$ cat src/rtl/matmul_issue_ctrl.sv
// ============================================================================
// matmul_issue_ctrl: two-requester round-robin issue/sequence controller for
// the 8x8 matmul block, with beat tracking, watchdog and tagged response.
// Revision: 1.0
// ============================================================================
`default_nettype none

module matmul_issue_ctrl #(
  parameter int REGIDWIDTH   = 8,
  parameter int MASK_WIDTH   = 8,
  parameter int MAT_MUL_SIZE = 8,
  parameter int TIMEOUT      = 255
) (
  input  logic                      clk,
  input  logic                      reset,
  input  logic [1:0]                req_valid,
  output logic [1:0]                req_ready,
  input  logic [2*REGIDWIDTH-1:0]   req_dst,
  input  logic [2*4*MASK_WIDTH-1:0] req_masks,
  output logic                      mm_start,
  input  logic                      mm_in_progress,
  input  logic                      mm_c_data_available,
  output logic [MASK_WIDTH-1:0]     mm_mask_a_rows,
  output logic [MASK_WIDTH-1:0]     mm_mask_a_cols,
  output logic [MASK_WIDTH-1:0]     mm_mask_b_rows,
  output logic [MASK_WIDTH-1:0]     mm_mask_b_cols,
  output logic                      rsp_valid,
  input  logic                      rsp_ready,
  output logic                      rsp_id,
  output logic [REGIDWIDTH-1:0]     rsp_dst,
  output logic                      rsp_err,
  output logic                      busy
);

  localparam int TW = $clog2(TIMEOUT + 1);
  localparam int BW = $clog2(MAT_MUL_SIZE + 1);
  localparam int CW = 4 * MASK_WIDTH;
  localparam logic [TW-1:0] TIMER_LIMIT = TW'(TIMEOUT);
  localparam logic [BW-1:0] BEATS_FULL  = BW'(MAT_MUL_SIZE);
  localparam logic [TW-1:0] START_SKIP  = TW'(2);

  typedef enum logic [2:0] {
    S_IDLE   = 3'd0,
    S_LAUNCH = 3'd1,
    S_RUN    = 3'd2,
    S_DRAIN  = 3'd3,
    S_RESP   = 3'd4
  } state_t;

  state_t          state, state_next;
  logic            last_grant;
  logic [BW-1:0]   beat_cnt;
  logic [TW-1:0]   timer;

  logic            any_valid;
  logic            grant;
  logic [CW-1:0]   sel_masks;
  logic [BW-1:0]   beat_next;
  logic [TW-1:0]   timer_inc;
  logic            timeout_hit;

  assign any_valid   = |req_valid;
  assign grant       = (&req_valid) ? ~last_grant : req_valid[1];
  assign sel_masks   = grant ? req_masks[2*CW-1:CW] : req_masks[CW-1:0];
  assign beat_next   = (mm_c_data_available && (beat_cnt != BEATS_FULL)) ?
                       beat_cnt + 1'b1 : beat_cnt;
  // Watchdog fires on the cycle whose increment would reach the limit.
  assign timer_inc   = timer + 1'b1;
  assign timeout_hit = (timer_inc == TIMER_LIMIT);

  assign rsp_valid = (state == S_RESP);
  assign busy      = (state != S_IDLE);

  always_comb begin
    state_next = state;
    req_ready  = 2'b00;
    mm_start   = 1'b0;
    case (state)
      S_IDLE: begin
        if (any_valid) begin
          req_ready  = grant ? 2'b10 : 2'b01;
          state_next = S_LAUNCH;
        end
      end
      S_LAUNCH: begin
        mm_start   = 1'b1;
        state_next = S_RUN;
      end
      S_RUN: begin
        if (timeout_hit) begin
          state_next = S_RESP;
        end else if (!mm_in_progress && (timer >= START_SKIP)) begin
          state_next = (beat_next == BEATS_FULL) ? S_RESP : S_DRAIN;
        end
      end
      S_DRAIN: begin
        if (timeout_hit || (beat_next == BEATS_FULL)) begin
          state_next = S_RESP;
        end
      end
      S_RESP: begin
        if (rsp_ready) begin
          state_next = S_IDLE;
        end
      end
      default: state_next = S_IDLE;
    endcase
  end

  always_ff @(posedge clk) begin
    if (reset) begin
      state          <= S_IDLE;
      last_grant     <= 1'b1;
      beat_cnt       <= '0;
      timer          <= '0;
      mm_mask_a_rows <= '0;
      mm_mask_a_cols <= '0;
      mm_mask_b_rows <= '0;
      mm_mask_b_cols <= '0;
      rsp_id         <= 1'b0;
      rsp_dst        <= '0;
      rsp_err        <= 1'b0;
    end else begin
      state <= state_next;
      case (state)
        S_IDLE: begin
          if (any_valid) begin
            mm_mask_a_rows <= sel_masks[CW-1 -: MASK_WIDTH];
            mm_mask_a_cols <= sel_masks[3*MASK_WIDTH-1 -: MASK_WIDTH];
            mm_mask_b_rows <= sel_masks[2*MASK_WIDTH-1 -: MASK_WIDTH];
            mm_mask_b_cols <= sel_masks[MASK_WIDTH-1:0];
            rsp_dst        <= grant ? req_dst[2*REGIDWIDTH-1:REGIDWIDTH]
                                    : req_dst[REGIDWIDTH-1:0];
            rsp_id         <= grant;
            last_grant     <= grant;
            beat_cnt       <= '0;
            timer          <= '0;
            rsp_err        <= 1'b0;
          end
        end
        S_RUN, S_DRAIN: begin
          timer    <= timer_inc;
          beat_cnt <= beat_next;
          if (state_next == S_RESP) begin
            rsp_err <= timeout_hit;
          end
        end
        default: ;
      endcase
    end
  end

endmodule

`default_nettype wire

$ cat config.mk
export PLATFORM = asap7
export DESIGN_NAME = matmul_issue_ctrl
export DESIGN_NICKNAME = d
export VERILOG_FILES = /design/src/rtl/matmul_issue_ctrl.sv
export SDC_FILE = /design/constraint.sdc
export NUM_CORES = 1
export LEC_CHECK = 0
export BUFFER_PORTS_ARGS = -buffer_cell BUFx2_ASAP7_75t_R
export CORE_ASPECT_RATIO = 0.5
export CORE_MARGIN = 1.5
export CORE_UTILIZATION = 49
export CORNER = TC
export CTS_BUF_LIST = BUFx4_ASAP7_75t_R BUFx8_ASAP7_75t_R BUFx16f_ASAP7_75t_R
export DETAILED_ROUTE_END_ITERATION = 10
export PLACE_DENSITY = 0.82
export SLEW_MARGIN = 15
export SYNTH_ARGS = -nofsm -noshare
export SYNTH_HDL_FRONTEND = slang
export SYNTH_SLANG_ARGS = --single-unit
$ cat constraint.sdc
# times in ps, capacitances in fF
create_clock -name clk -period 260 [get_ports clk]
set_input_delay 52 -clock clk [delete_from_list [all_inputs] [get_ports clk]]
set_output_delay 52 -clock clk [all_outputs]
set_load 0.5 [all_outputs]
======== Word level (Yosys, flattened, before mapping) ========
Index checks and enable logic that the tools add are counted.
word-level totals
  register bits ........................... 58
  input bits .............................. 87
  word-level logic and storage cells ...... 60
cells by class
  add/subtract/negate cells ............... 2
  magnitude comparators ................... 1
  equality and inequality tests ........... 10
  muxes and demuxes ....................... 22
  bitwise operators ....................... 1
  reductions and logical operators ........ 13
operators with widths
  cell                   number
  $mux W32               1
  $mux W3                6
  $mux W8                2
  $pmux W8 S2            1
  $pmux W3 S5            1
  $add A8 B1 Y8 const B  1
  $eq A8 B8 Y1 const B   1
  $ge A8 B2 Y1 const B   1
  $mux W4                2
  $pmux W4 S2            1
  $eq A3 B2 Y1 const B   2
  $eq A3 B3 Y1 const B   2
  $mux W2                3
  $reduce_and A2 Y1      3
  $add A4 B1 Y4 const B  1
  $eq A4 B4 Y1 const B   1
  $mux W1                4
  $ne A2 B2 Y1 const B   2
  $ne A4 B4 Y1 const B   1
  $reduce_or A2 Y1       2
  $eq A3 B1 Y1 const B   1
  $logic_not A3 Y1       1
  $reduce_and A3 Y1      1
  $reduce_bool A3 Y1     1
  other kinds (6)        7

======== Depth between registers and ports, before layout ========
Gate-level depths: netlist of run 1.
  depth in word-level cells ............... 11
  depth in mapped cells ................... 6
  mapped depth without buffers ............ 5

======== Worst setup path after synthesis of run 1 ========
OpenSTA, ideal clock, no wires.
  path type ............................... register -> register
  start ................................... reg state[2]
  end ..................................... reg mm_mask_b_cols[0]
  setup time .............................. 18.3 ps
  data arrival time ....................... 220.8 ps
  path slack .............................. 20.9 ps
  stages on the path, launching flop included .. 6
  buffers on the path ..................... 1
  cell sequence ........................... DFFHQNx1 -> AND3x2 -> AND2x2 -> BUFx2 -> AO222x2 -> AND2x2
between the ends
  cells in the longest elaborated chain, start to end .. 2
RTL lines
  element                             RTL line  RTL
  from (decl)                         50        state_t state, state_next;
  from (signal assigned)              124       state <= state_next;
  $logic_not A3 Y1                    125       case (state)
  $reduce_and A2 Y1 (no source line)  --
  to (signal assigned)                131       mm_mask_b_cols <= sel_masks[MASK_WIDTH-1:0];
  to (decl)                           26        output logic [MASK_WIDTH-1:0] mm_mask_b_cols,
No other way between the ends.
A chain may end at the register's enable or synchronous reset.

======== Final worst setup path of run 1 ========
  start ................................... reg state[2]
  end ..................................... out req_ready[0]
between the ends
  cells in the longest elaborated chain, start to end .. 2
RTL lines
  element           RTL line  RTL
  $logic_not A3 Y1  78        case (state)
  $mux W2           78
  to (decl)         17        output logic [1:0] req_ready,
No other way between the ends.

==> results.md, run 1 <==
- Result of the run: completed
- Maximum VDD drop: 5.63 mV
- Power, Total: 0.000720 W
- Post-route setup slack: 3.17 ps
- Largest cells by area after synthesis: DFFHQNx1 (42%), AO222x2 (17%), AND2x2 (9.7%)
- Power density of the placed cells: 13300 nW/um^2
- Max-capacitance violation count: 0
- Slowest CP cell: DFFHQNx1
- Final-report max-slew violation count: 0
- Post-DP HPWL: 823 um
- Die ar.: 150 um^2
- Horizontal die dimension: 15.9 um
- Most common cell after layout, fill and taps aside: BUFx2
- Share of layout cells above drive strength 1: 59.3%
- Yosys warnings: 1
- Critical Path Fanout Max: 6
- Crit path arrival time: 205 ps
- Buffer type at the clock tree root: BUFx4
- Hold Violations, Final: 0
- Via count: 3568
- Most frequent cells in the layout: BUFx2 (129), DFFHQNx1 (58), INVx1 (57)
- Element type at the critical path end: output pin
- Final weighted congestion in routability-driven placement: 0.539
- 1st-iter DRT viols: 73
- Register clock-pin slew on the reported worst setup and hold paths: 20 ps
- Final net count: 541
- Cell Count Post-Placement: 480
- Synth Net Count: 395
- Headroom to the max-slew limit: 71.4%
- Number of hold buffers added after cts: 0
- Endpoint of the worst-slack reg-to-reg timing path: mm_mask_b_rows[4]$_SDFFE_PP0P_
- CTS Buffer Depth: 2
- Post-Syn Area per Cell: 0.132 um^2
- Final critical delay including setup and external delays: 257 ps
- Num CTS Buffers: 9
- Synthesized area: 40.7 um^2
- Via-per-instance ratio: 7.07
- Final setup violation count: 0
- Synthesis-to-finish area growth: 33.4%
- Static leakage: 49.8 nW
- Fillers: 411
- Startpoint of the lowest-slack register-to-register path: state[2]$_SDFF_PP0_
- H-Tree Level Count: 3
- Total GRT Usage: 8.22%
- Pin count of the biggest net entering global routing: 42
- Measured slew at the worst slew-check pin: 91.5 ps
- Clock insertion delay at the later pin of the skew report: 61 ps
- Final Skew: 3.77 ps
- Total length of routed wires: 1040 um
- Number of synthesized register bits: 58
- Number of clock sinks: 58
- Slack of the worst reg-to-reg path: 7 ps
- Total congestion overflow after global routing: 0
- Top-level port count: 134
- Cell Count, Final, Fillers Out: 505
- Count of port buffers added during placement: 133
- Number of detailed-routing iterations run before antenna repair: 4
- Depth of the worst register-to-register path: 7
- Worst-case setup slack after placement: 18.5 ps
- Via count of the first global-routing pass: 3502
- CP peak stage delay: 58 ps
- Routed len/inst: 2.06 um
- Hold crit path type: primary input to flop
- Seq/Total Area, Yosys: 41.5%
- Critical Path, Cell by Cell: AND3x4, NAND2x2, NOR2x2, BUFx3
- Setup repair after global routing missed its margin: yes
- DRC violations left: 0
- Ratio of final minimum period to clock period: 98.8%
- Number of nets with antenna violations after detailed routing: 0
- Die height: 9.45 um
- Floorplan Core Area: 79.8 um^2
- CP Data Required Time: 208 ps
- Library cell occupying the most area in the post-synthesis netlist: DFFHQNx1
- Critical path capture point: req_ready[0]
- Critical path type: flop to output pin
- Instance count of the mapped netlist: 308
- Count of unique library cells instantiated by Yosys: 26
- First-pass GRT wire length: 1580 um
- Ant diodes: 0
- FMAX: 3890 MHz
- Initial Util: 51.0%
- CTS tree: built
- Startpoint class of the critical path: flop
- Row Count: 23
- Post-synth top area share: 41.5%
- Critical path startpoint: state[2]$_SDFF_PP0_
[critical path: cells and delay by family (launching register included)]
kind                   cells  cell delay, ps
buffers and inverters      1              19
AND/OR/NAND/NOR            3              67
flip-flops                 1              58
[worst min-delay path by stage]
stage          slack [ps]               endpoint                  from  cells past startpoint
3_3_place_gp           69   rsp_err$_SDFFE_PP0P_  rsp_err$_SDFFE_PP0P_                      2
6_report               18    state[2]$_SDFF_PP0_             rsp_ready                      3
4_1_cts                16    state[2]$_SDFF_PP0_             rsp_ready                      3
2_1_floorplan          62  timer[2]$_SDFFE_PP0P_                 reset                      2
5_1_grt                14    state[2]$_SDFF_PP0_             rsp_ready                      3
3_5_place_dp           69   rsp_err$_SDFFE_PP0P_  rsp_err$_SDFFE_PP0P_                      2
[state kept, by name, summed over array words and instances (netlist names)]
name and count:
mm_mask_b_cols 8, rsp_dst 8, beat_cnt 4, state 3, timer 8, mm_mask_a_cols 8, last_grant 1, rsp_id 1
rsp_err 1, mm_mask_a_rows 8, mm_mask_b_rows 8
[final cells by class]
class / count / area, um^2 / area share (%)
multi-input combinational: 171 / 19.8 / 36.5
sequential: 58 / 16.9 / 31.1
timing repair buffer: 155 / 12.0 / 22.1
inverter: 59 / 2.62 / 4.83
tap: 46 / 1.34 / 2.47
clock buffer: 11 / 1.27 / 2.34
clock inverter: 5 / 0.335 / 0.617
[what timing repair did]
item                                    CTS  global route
gates resized for setup                   4             6
setup buffers                             2             6
pin swaps                                 1             2
gates cloned                              0             1
endpoints found under the setup margin    3             4
[cell families after synthesis]
family	after synthesis	synth area share, %
compound gates	79	27.3
flops	58	41.5
simple gates	91	20.7
buf+inv	80	10.5
[Yosys cell counts]
cell type  instances
AND2x2            45
AO221x1            1
BUFx3              5
NOR2x2             1
BUFx6f             1
OA21x2             5
AND2x4             1
AOI21x1           12
NAND2x2            1
OR2x2              3
AO22x1             2
OR3x1             10
AO21x1            14
OR5x1              4
OAI21x1            5
INVx1             59
NAND2x1            5
AND4x1             2
DFFHQNx1          58
OR4x1              6
BUFx2             15
AND3x1             6
AND3x2             2
AO222x2           40
NOR2x1             4
AND5x1             1
[power by group]
group	switching (W)	total [W]	internal, W
clock	0.0000975	0.000191	0.0000939
sequential	0.00000828	0.000309	0.000301
combinational	0.0000930	0.000220	0.000127
[metrics by stage]
stage / cell area (um^2) / util, % / TNS [ps] / hold WS, ps
global route: 54.3 / 68.0 / -13.5 / 14.0
detailed placement: 51.6 / 64.7 / 0 / 68.8
floorplan: 40.7 / - / 0 / 62.4
global placement: 51.6 / 64.7 / 0 / 68.8
CTS: 53.6 / 67.1 / 0 / 16.0
finish: 54.3 / 68.0 / 0 / 17.6
[per-layer routing]
metal / vias to the layer above / track usage [%] / routed length, um / share of wire [%]
M4: 118 / 2.78 / 83 / 8.0
M7: - / 0 / 0 / 0
M6: 0 / 0 / 0 / 0
M5: 0 / 7.32 / 159 / 15
M1: 1392 / - / - / -
M2: 1804 / 14.6 / 329 / 32
M3: 254 / 16.0 / 467 / 45
Note: power is estimated with default switching activity, not from simulation.
==> inputs of run 2 (changes only) <==
==> constraint.sdc (replaced) <==
# times in ps, capacitances in fF
create_clock -name clk -period 260 [get_ports clk]
set_input_delay 13 -clock clk [delete_from_list [all_inputs] [get_ports clk]]
set_output_delay 13 -clock clk [all_outputs]
set_load 0.5 [all_outputs]
==> run 2 against run 1 <==
Effect of this change:
- total power grew 5.2%
- critical path type is now flop to flop
- highest routed layer unchanged
- utilization up 6.1 points
- via count is 10% higher
- largest power group unchanged
- largest cell class unchanged
- clock power fell by 3%
==> results.md, run 2 (synthesis gave the netlist of run 1 again) <==
- Result of the run: completed
- Count of port buffers added during placement: 133 (unchanged)
- Horizontal die dimension: 15.9 um (unchanged)
- Final-report max-slew violation count: 0 (unchanged)
- Via count of the first global-routing pass: 4059 (+16%)
- Hold Violations, Final: 0 (unchanged)
- Fillers: 375 (-8.8%)
- Post-route setup slack: 2.49 ps (-0.680 ps)
- Critical Path Fanout Max: 18 (+12)
- Final net count: 617 (+14%)
- Final Skew: 2.92 ps (-0.853 ps)
- Initial Util: 51.0% (unchanged)
- Proportion of power drawn by combinational gates: 34.6% (+4.1 points)
- Power density of the placed cells: 12800 nW/um^2 (-3.5%)
- Design Area, Final: 59.2 um^2 (+9.0%)
- Top-level port count: 134 (unchanged)
- Ant diodes: 0 (unchanged)
- Most frequent cells in the layout: BUFx2 (218), INVx1 (59), DFFHQNx1 (58)
- Synthesis-to-finish area growth: 45.4%
- Cell Count, Final, Fillers Out: 577 (+14%)
- Pin count of the biggest net entering global routing: 42 (unchanged)
- Post-DP HPWL: 841 um (+2.2%)
- Die ar.: 150 um^2 (unchanged)
- Headroom to the max-slew limit: 71.8% (+0.43 points)
- Switching share of total power: 26.3% (-1.3 points)
- Final setup violation count: 0 (unchanged)
- CTS Buffer Depth: 2 (unchanged)
- CP Data Required Time: 307 ps (+99 ps)
- Slack of the worst reg-to-reg path: 2 ps (-5 ps)
- Final critical delay including setup and external delays: 258 ps (+0.680 ps)
- Hold crit path type: primary input to flop
- Critical path capture point: mm_mask_a_cols[1]$_SDFFE_PP0P_
- Worst-case setup slack after placement: 20.0 ps (+1.44 ps)
- Internal power component: 0.000558 W (+7.1%)
- Die height: 9.45 um (unchanged)
- Num CTS Buffers: 9 (unchanged)
- Total length of routed wires: 1150 um (+11%)
- Floorplan Core Area: 79.8 um^2 (unchanged)
- Depth of the worst register-to-register path: 6 (-1)
- Measured slew at the worst slew-check pin: 90.1 ps (-1.39 ps)
- Crit path arrival time: 305 ps (+100 ps)
- Total congestion overflow after global routing: 0 (unchanged)
- Routed len/inst: 2.00 um (-3.0%)
- Endpoint of the worst-slack reg-to-reg timing path: mm_mask_a_cols[1]$_SDFFE_PP0P_
- Cell Count Post-Placement: 479 (-0.21%)
- Via-per-instance ratio: 6.81 (-3.6%)
- Critical path type: flop to flop
- Buffer type at the clock tree root: BUFx4
- Number of clock sinks: 58 (unchanged)
- H-Tree Level Count: 3 (unchanged)
- Most common cell after layout, fill and taps aside: BUFx2
- CTS tree: built
- Register clock-pin slew on the reported worst setup and hold paths: 18 ps (about the same)
- Clock network fraction of total power: 24.5% (-2.1 points)
- Total negative slack: 0 ps (unchanged)
- 1st-iter DRT viols: 151 (+110%)
- Via count: 3930 (+10%)
- Final weighted congestion in routability-driven placement: 0.539 (about the same)
- Number of nets with antenna violations after detailed routing: 0 (unchanged)
- Max-capacitance violation count: 0 (unchanged)
- DRC violations left: 0 (unchanged)
- Element type at the critical path end: flop
- Row Count: 23 (unchanged)
- Maximum VDD drop: 6.20 mV (+10%)
- Total GRT Usage: 9.29% (+1.1 points)
- Share of layout cells above drive strength 1: 64.4% (+5.1 points)
- Number of detailed-routing iterations run before antenna repair: 3 (-1)
- Static leakage: 54.0 nW (+8.3%)
- Critical path startpoint: state[1]$_SDFF_PP0_
- Sequential power share: 40.9% (-2.0 points)
- Startpoint class of the critical path: flop
- Startpoint of the lowest-slack register-to-register path: state[1]$_SDFF_PP0_
- First-pass GRT wire length: 1800 um (+14%)
- Ratio of final minimum period to clock period: 99.0% (+0.26 points)
- FMAX: 3880 MHz (-0.26%)
- Clock insertion delay at the later pin of the skew report: 59 ps (-2 ps)
- Post-detailed-placement cell area: 51.4 um^2 (-0.40%)
- Setup repair after global routing missed its margin: yes
- Switching power: 0.000199 W (+0.12%)
## run 2: cell type report
type	instances	area [um^2]	area share, %
Timing Repair Buffer	232	17.4	29.4
Sequential cell	58	16.9	28.6
Clock buffer	12	1.44	2.44
Multi-Input combinational cell	170	19.6	33.0
Inverter	59	2.58	4.36
Tap cell	46	1.34	2.27
## run 2: layer usage
metal	share of wire [%]	vias up	GRT usage, %	wire, um
M7	0	-	0	0
M6	0	0	0	0
M5	12	0	6.61	138
M4	7.3	123	2.43	84
M3	50	275	20.1	571
M2	31	1993	16.3	358
M1	-	1539	-	-
## run 2: worst min-delay path by stage
stage,start,endpoint,cells past startpoint,slack (ps)
2_1_floorplan,reset,timer[2]$_SDFFE_PP0P_,2,23
3_3_place_gp,rsp_ready,state[2]$_SDFF_PP0_,3,44
3_5_place_dp,rsp_ready,state[2]$_SDFF_PP0_,3,45
4_1_cts,reset,timer[4]$_SDFFE_PP0P_,3,4
5_1_grt,reset,timer[4]$_SDFFE_PP0P_,3,5
6_report,reset,timer[5]$_SDFFE_PP0P_,3,6
## run 2: per-stage QoR
stage | hold slack, ps | util, % | power, W
2_1_floorplan | 23.4 | - | 0.000466
5_1_grt | 4.68 | 74.2 | 0.000781
4_1_cts | 3.85 | 74.0 | 0.000755
3_3_place_gp | 44.0 | 64.4 | 0.000525
6_report | 5.60 | 74.2 | 0.000757
3_5_place_dp | 45.3 | 64.4 | 0.000530
## run 2: power groups by stage
stage               registers, W  clock network [W]  logic [W]
floorplan               0.000319                  0   0.000146
global placement        0.000319                  0   0.000206
detailed placement      0.000320                  0   0.000210
CTS                     0.000310           0.000187   0.000259
global route            0.000310           0.000197   0.000274
finish                  0.000310           0.000185   0.000262
## run 2: timing repair
action / in CTS / in global routing
hold buffers: 85 / 0
resized for setup: 1 / 2
setup buffers: 0 / 1
hold endpoints to repair: 50 / 0
setup endpoints to repair: 1 / 23
## run 2: critical path, cell delays in order (launching register included)
cell and delay (ps):
DFFHQNx1 61, AND3x2 41, AND2x2 39, BUFx6f 31
AO222x2 31, BUFx2 18, AND2x2 19
==> inputs of run 3 (changes only) <==
- CORE_ASPECT_RATIO: 0.5 -> unset
- GPL_TIMING_DRIVEN: unset -> 0
==> run 3 against run 2 <==
Effect of this change:
- total power is 1.8% higher
- critical endpoint is now state[0]$_SDFF_PP0_
- sequential share of layout area is 0.77 points lower
- largest cell class unchanged
- critical path depth stayed put
==> results.md, run 3 (synthesis gave the netlist of run 1 again) <==
- Static leakage: 54.6 nW (+1.1%)
- Clock insertion delay at the later pin of the skew report: 61 ps (+2 ps)
- Number of detailed-routing iterations run before antenna repair: 4 (+1)
- Critical Path, Cell by Cell: BUFx3, INVx1, AND2x2, BUFx2, AND5x1, OA21x2
- Count of port buffers added during placement: 133 (unchanged)
- GR M4 Demand/Resource: 3.63% (+1.2 points)
- CP Data Required Time: 309 ps (+2 ps)
- CTS tree: built
- Hold Violations, Final: 0 (unchanged)
- Via count of the first global-routing pass: 3836 (-5.5%)
- Top-level port count: 134 (unchanged)
- Power density of the placed cells: 12700 nW/um^2 (-0.97%)
- Die height: 12.1 um (+28%)
- Most frequent cells in the layout: BUFx2 (233), INVx1 (59), DFFHQNx1 (58)
- Initial Util: 50.4% (-0.64 points)
- Final setup violation count: 0 (unchanged)
- Ant diodes: 0 (unchanged)
- Buffer type at the clock tree root: BUFx4
- DRC violations left: 0 (unchanged)
- Register clock-pin slew on the reported worst setup and hold paths: 20 ps (+2 ps)
- Detailed-routed wire length on M4: 125 um (+49%)
- Floorplan Core Area: 80.8 um^2 (+1.3%)
- Most common cell after layout, fill and taps aside: BUFx2
- Layer carrying the most global-route usage: M2
- Row Count: 33 (+43%)
- Routed wl M3: 554 um (-3.0%)
- CTS Buffer Depth: 2 (unchanged)
- Slowest CP cell: DFFHQNx1
- Total length of routed wires: 1210 um (+5.0%)
- M2 track utilization from global routing: 20.7% (+4.4 points)
- Critical path type: flop to flop
- Via-per-instance ratio: 6.50 (-4.6%)
- Worst hold slack: 9.42 ps (+3.82 ps)
- Total GRT Usage: 9.93% (+0.63 points)
- CP peak stage delay: 56 ps (-5 ps)
- Kind of cell with the highest combined delay on the critical path: buffers and inverters
- Element type at the critical path end: flop
- Measured slew at the worst slew-check pin: 66.1 ps (-24.0 ps)
- FMAX: 3980 MHz (+2.6%)
- 1st-iter DRT viols: 149 (-1.3%)
- Die ar.: 147 um^2 (-2.2%)
- Synthesis-to-finish area growth: 49.4%
- Final Skew: 3.48 ps (+0.566 ps)
- Startpoint class of the critical path: flop
- Crit path arrival time: 300 ps (-4 ps)
- Total congestion overflow after global routing: 0 (unchanged)
- Pin count of the biggest net entering global routing: 15 (-64%)
- Share of layout cells above drive strength 1: 65.4% (+1.0 points)
- Depth of the worst register-to-register path: 6 (unchanged)
- H-Tree Level Count: 3 (unchanged)
- Critical Path Fanout Max: 10 (-8)
- Num CTS Buffers: 9 (unchanged)
- Horizontal die dimension: 12.1 um (-24%)
- Hold crit path type: primary input to flop
- Result of the run: completed
- Via count: 3985 (+1.4%)
- Worst path bufs/invs: 3 (+1)
- Cell Count, Final, Fillers Out: 613 (+6.2%)
- Number of clock sinks: 58 (unchanged)
- Final net count: 629 (+1.9%)
- M3 Resource Use GR: 19.0% (-1.2 points)
- First-pass GRT wire length: 1900 um (+6.0%)
- Post-DP HPWL: 825 um (-1.8%)
- Final weighted congestion in routability-driven placement: 0.521 (-3.4%)
- Setup repair after global routing missed its margin: no
- Worst Hold Path Cells: 5 (+2)
- Cell Count Post-Placement: 507 (+5.8%)
- Headroom to the max-slew limit: 79.3% (+7.5 points)
- Number of logic stages on the critical path including buffering: 6 (unchanged)
- Total negative slack: 0 ps (unchanged)
- Number of nets with antenna violations after detailed routing: 0 (unchanged)
- Fillers: 380 (+1.3%)
- Ratio of final minimum period to clock period: 96.5% (-2.5 points)
- Final-report max-slew violation count: 0 (unchanged)
- Final critical delay including setup and external delays: 251 ps (-6.55 ps)
- M2 wire length: 422 um (+18%)
- Max-capacitance violation count: 0 (unchanged)
- Maximum VDD drop: 3.74 mV (-40%)
- Routed len/inst: 1.97 um (-1.1%)
## run 3: stage by stage
| step | setup WS (ps) | total power [W] | utilization (%) | instance area [um^2] |
|---|---|---|---|---|
| global route | 1.75 | 0.000792 | 75.3 | 60.8 |
| finish | 9.05 | 0.000771 | 75.3 | 60.8 |
| global placement | 4.60 | 0.000529 | 64.8 | 52.3 |
| CTS | 1.19 | 0.000765 | 74.8 | 60.5 |
| detailed placement | 2.43 | 0.000531 | 64.8 | 52.3 |
| floorplan | 20.9 | 0.000466 | - | 40.7 |
## run 3: timing repair
item                                    in CTS  in global routing
pin swaps                                    0                  1
setup buffers                                3                  3
gates resized for setup                      0                  2
hold buffers                                85                  0
hold endpoints to repair                    45                  0
endpoints found under the setup margin       2                  2
## run 3: path summary, 6_finish.rpt
check	start	end	slack [ps]
max	state[1]$_SDFF_PP0_	state[0]$_SDFF_PP0_	9
min	rsp_ready	state[2]$_SDFF_PP0_	9
max reg2reg	state[1]$_SDFF_PP0_	state[0]$_SDFF_PP0_	9
min reg2reg	rsp_err$_SDFFE_PP0P_	rsp_err$_SDFFE_PP0P_	68
## run 3: layout make-up
type | instances | area [um^2] | share of cell area, %
Multi-Input combinational cell | 170 | 19.6 | 32.2
Sequential cell | 58 | 16.9 | 27.8
Timing Repair Buffer | 224 | 16.4 | 27.0
Inverter | 59 | 2.58 | 4.24
Tap cell | 66 | 1.92 | 3.16
Buffer | 20 | 1.62 | 2.66
Clock buffer | 12 | 1.52 | 2.49
Clock inverter | 4 | 0.262 | 0.431
## run 3: report_power, final
group          internal (W)  switching (W)
clock network      0.000112       0.000101
logic              0.000145       0.000104
registers          0.000301     0.00000807
## run 3: routing by layer
metal | vias to the layer above | part of all wire (%)
M7 | - | 0
M6 | 0 | 0
M5 | 0 | 8.8
M4 | 89 | 10
M3 | 303 | 46
M2 | 2026 | 35
M1 | 1567 | -
## run 3: worst reg2reg max path: stages, from the launching register on
cell      delay, ps
DFFHQNx1         56
BUFx3            28
INVx1            20
AND2x2           26
BUFx2            37
AND5x1           50
OA21x2           23
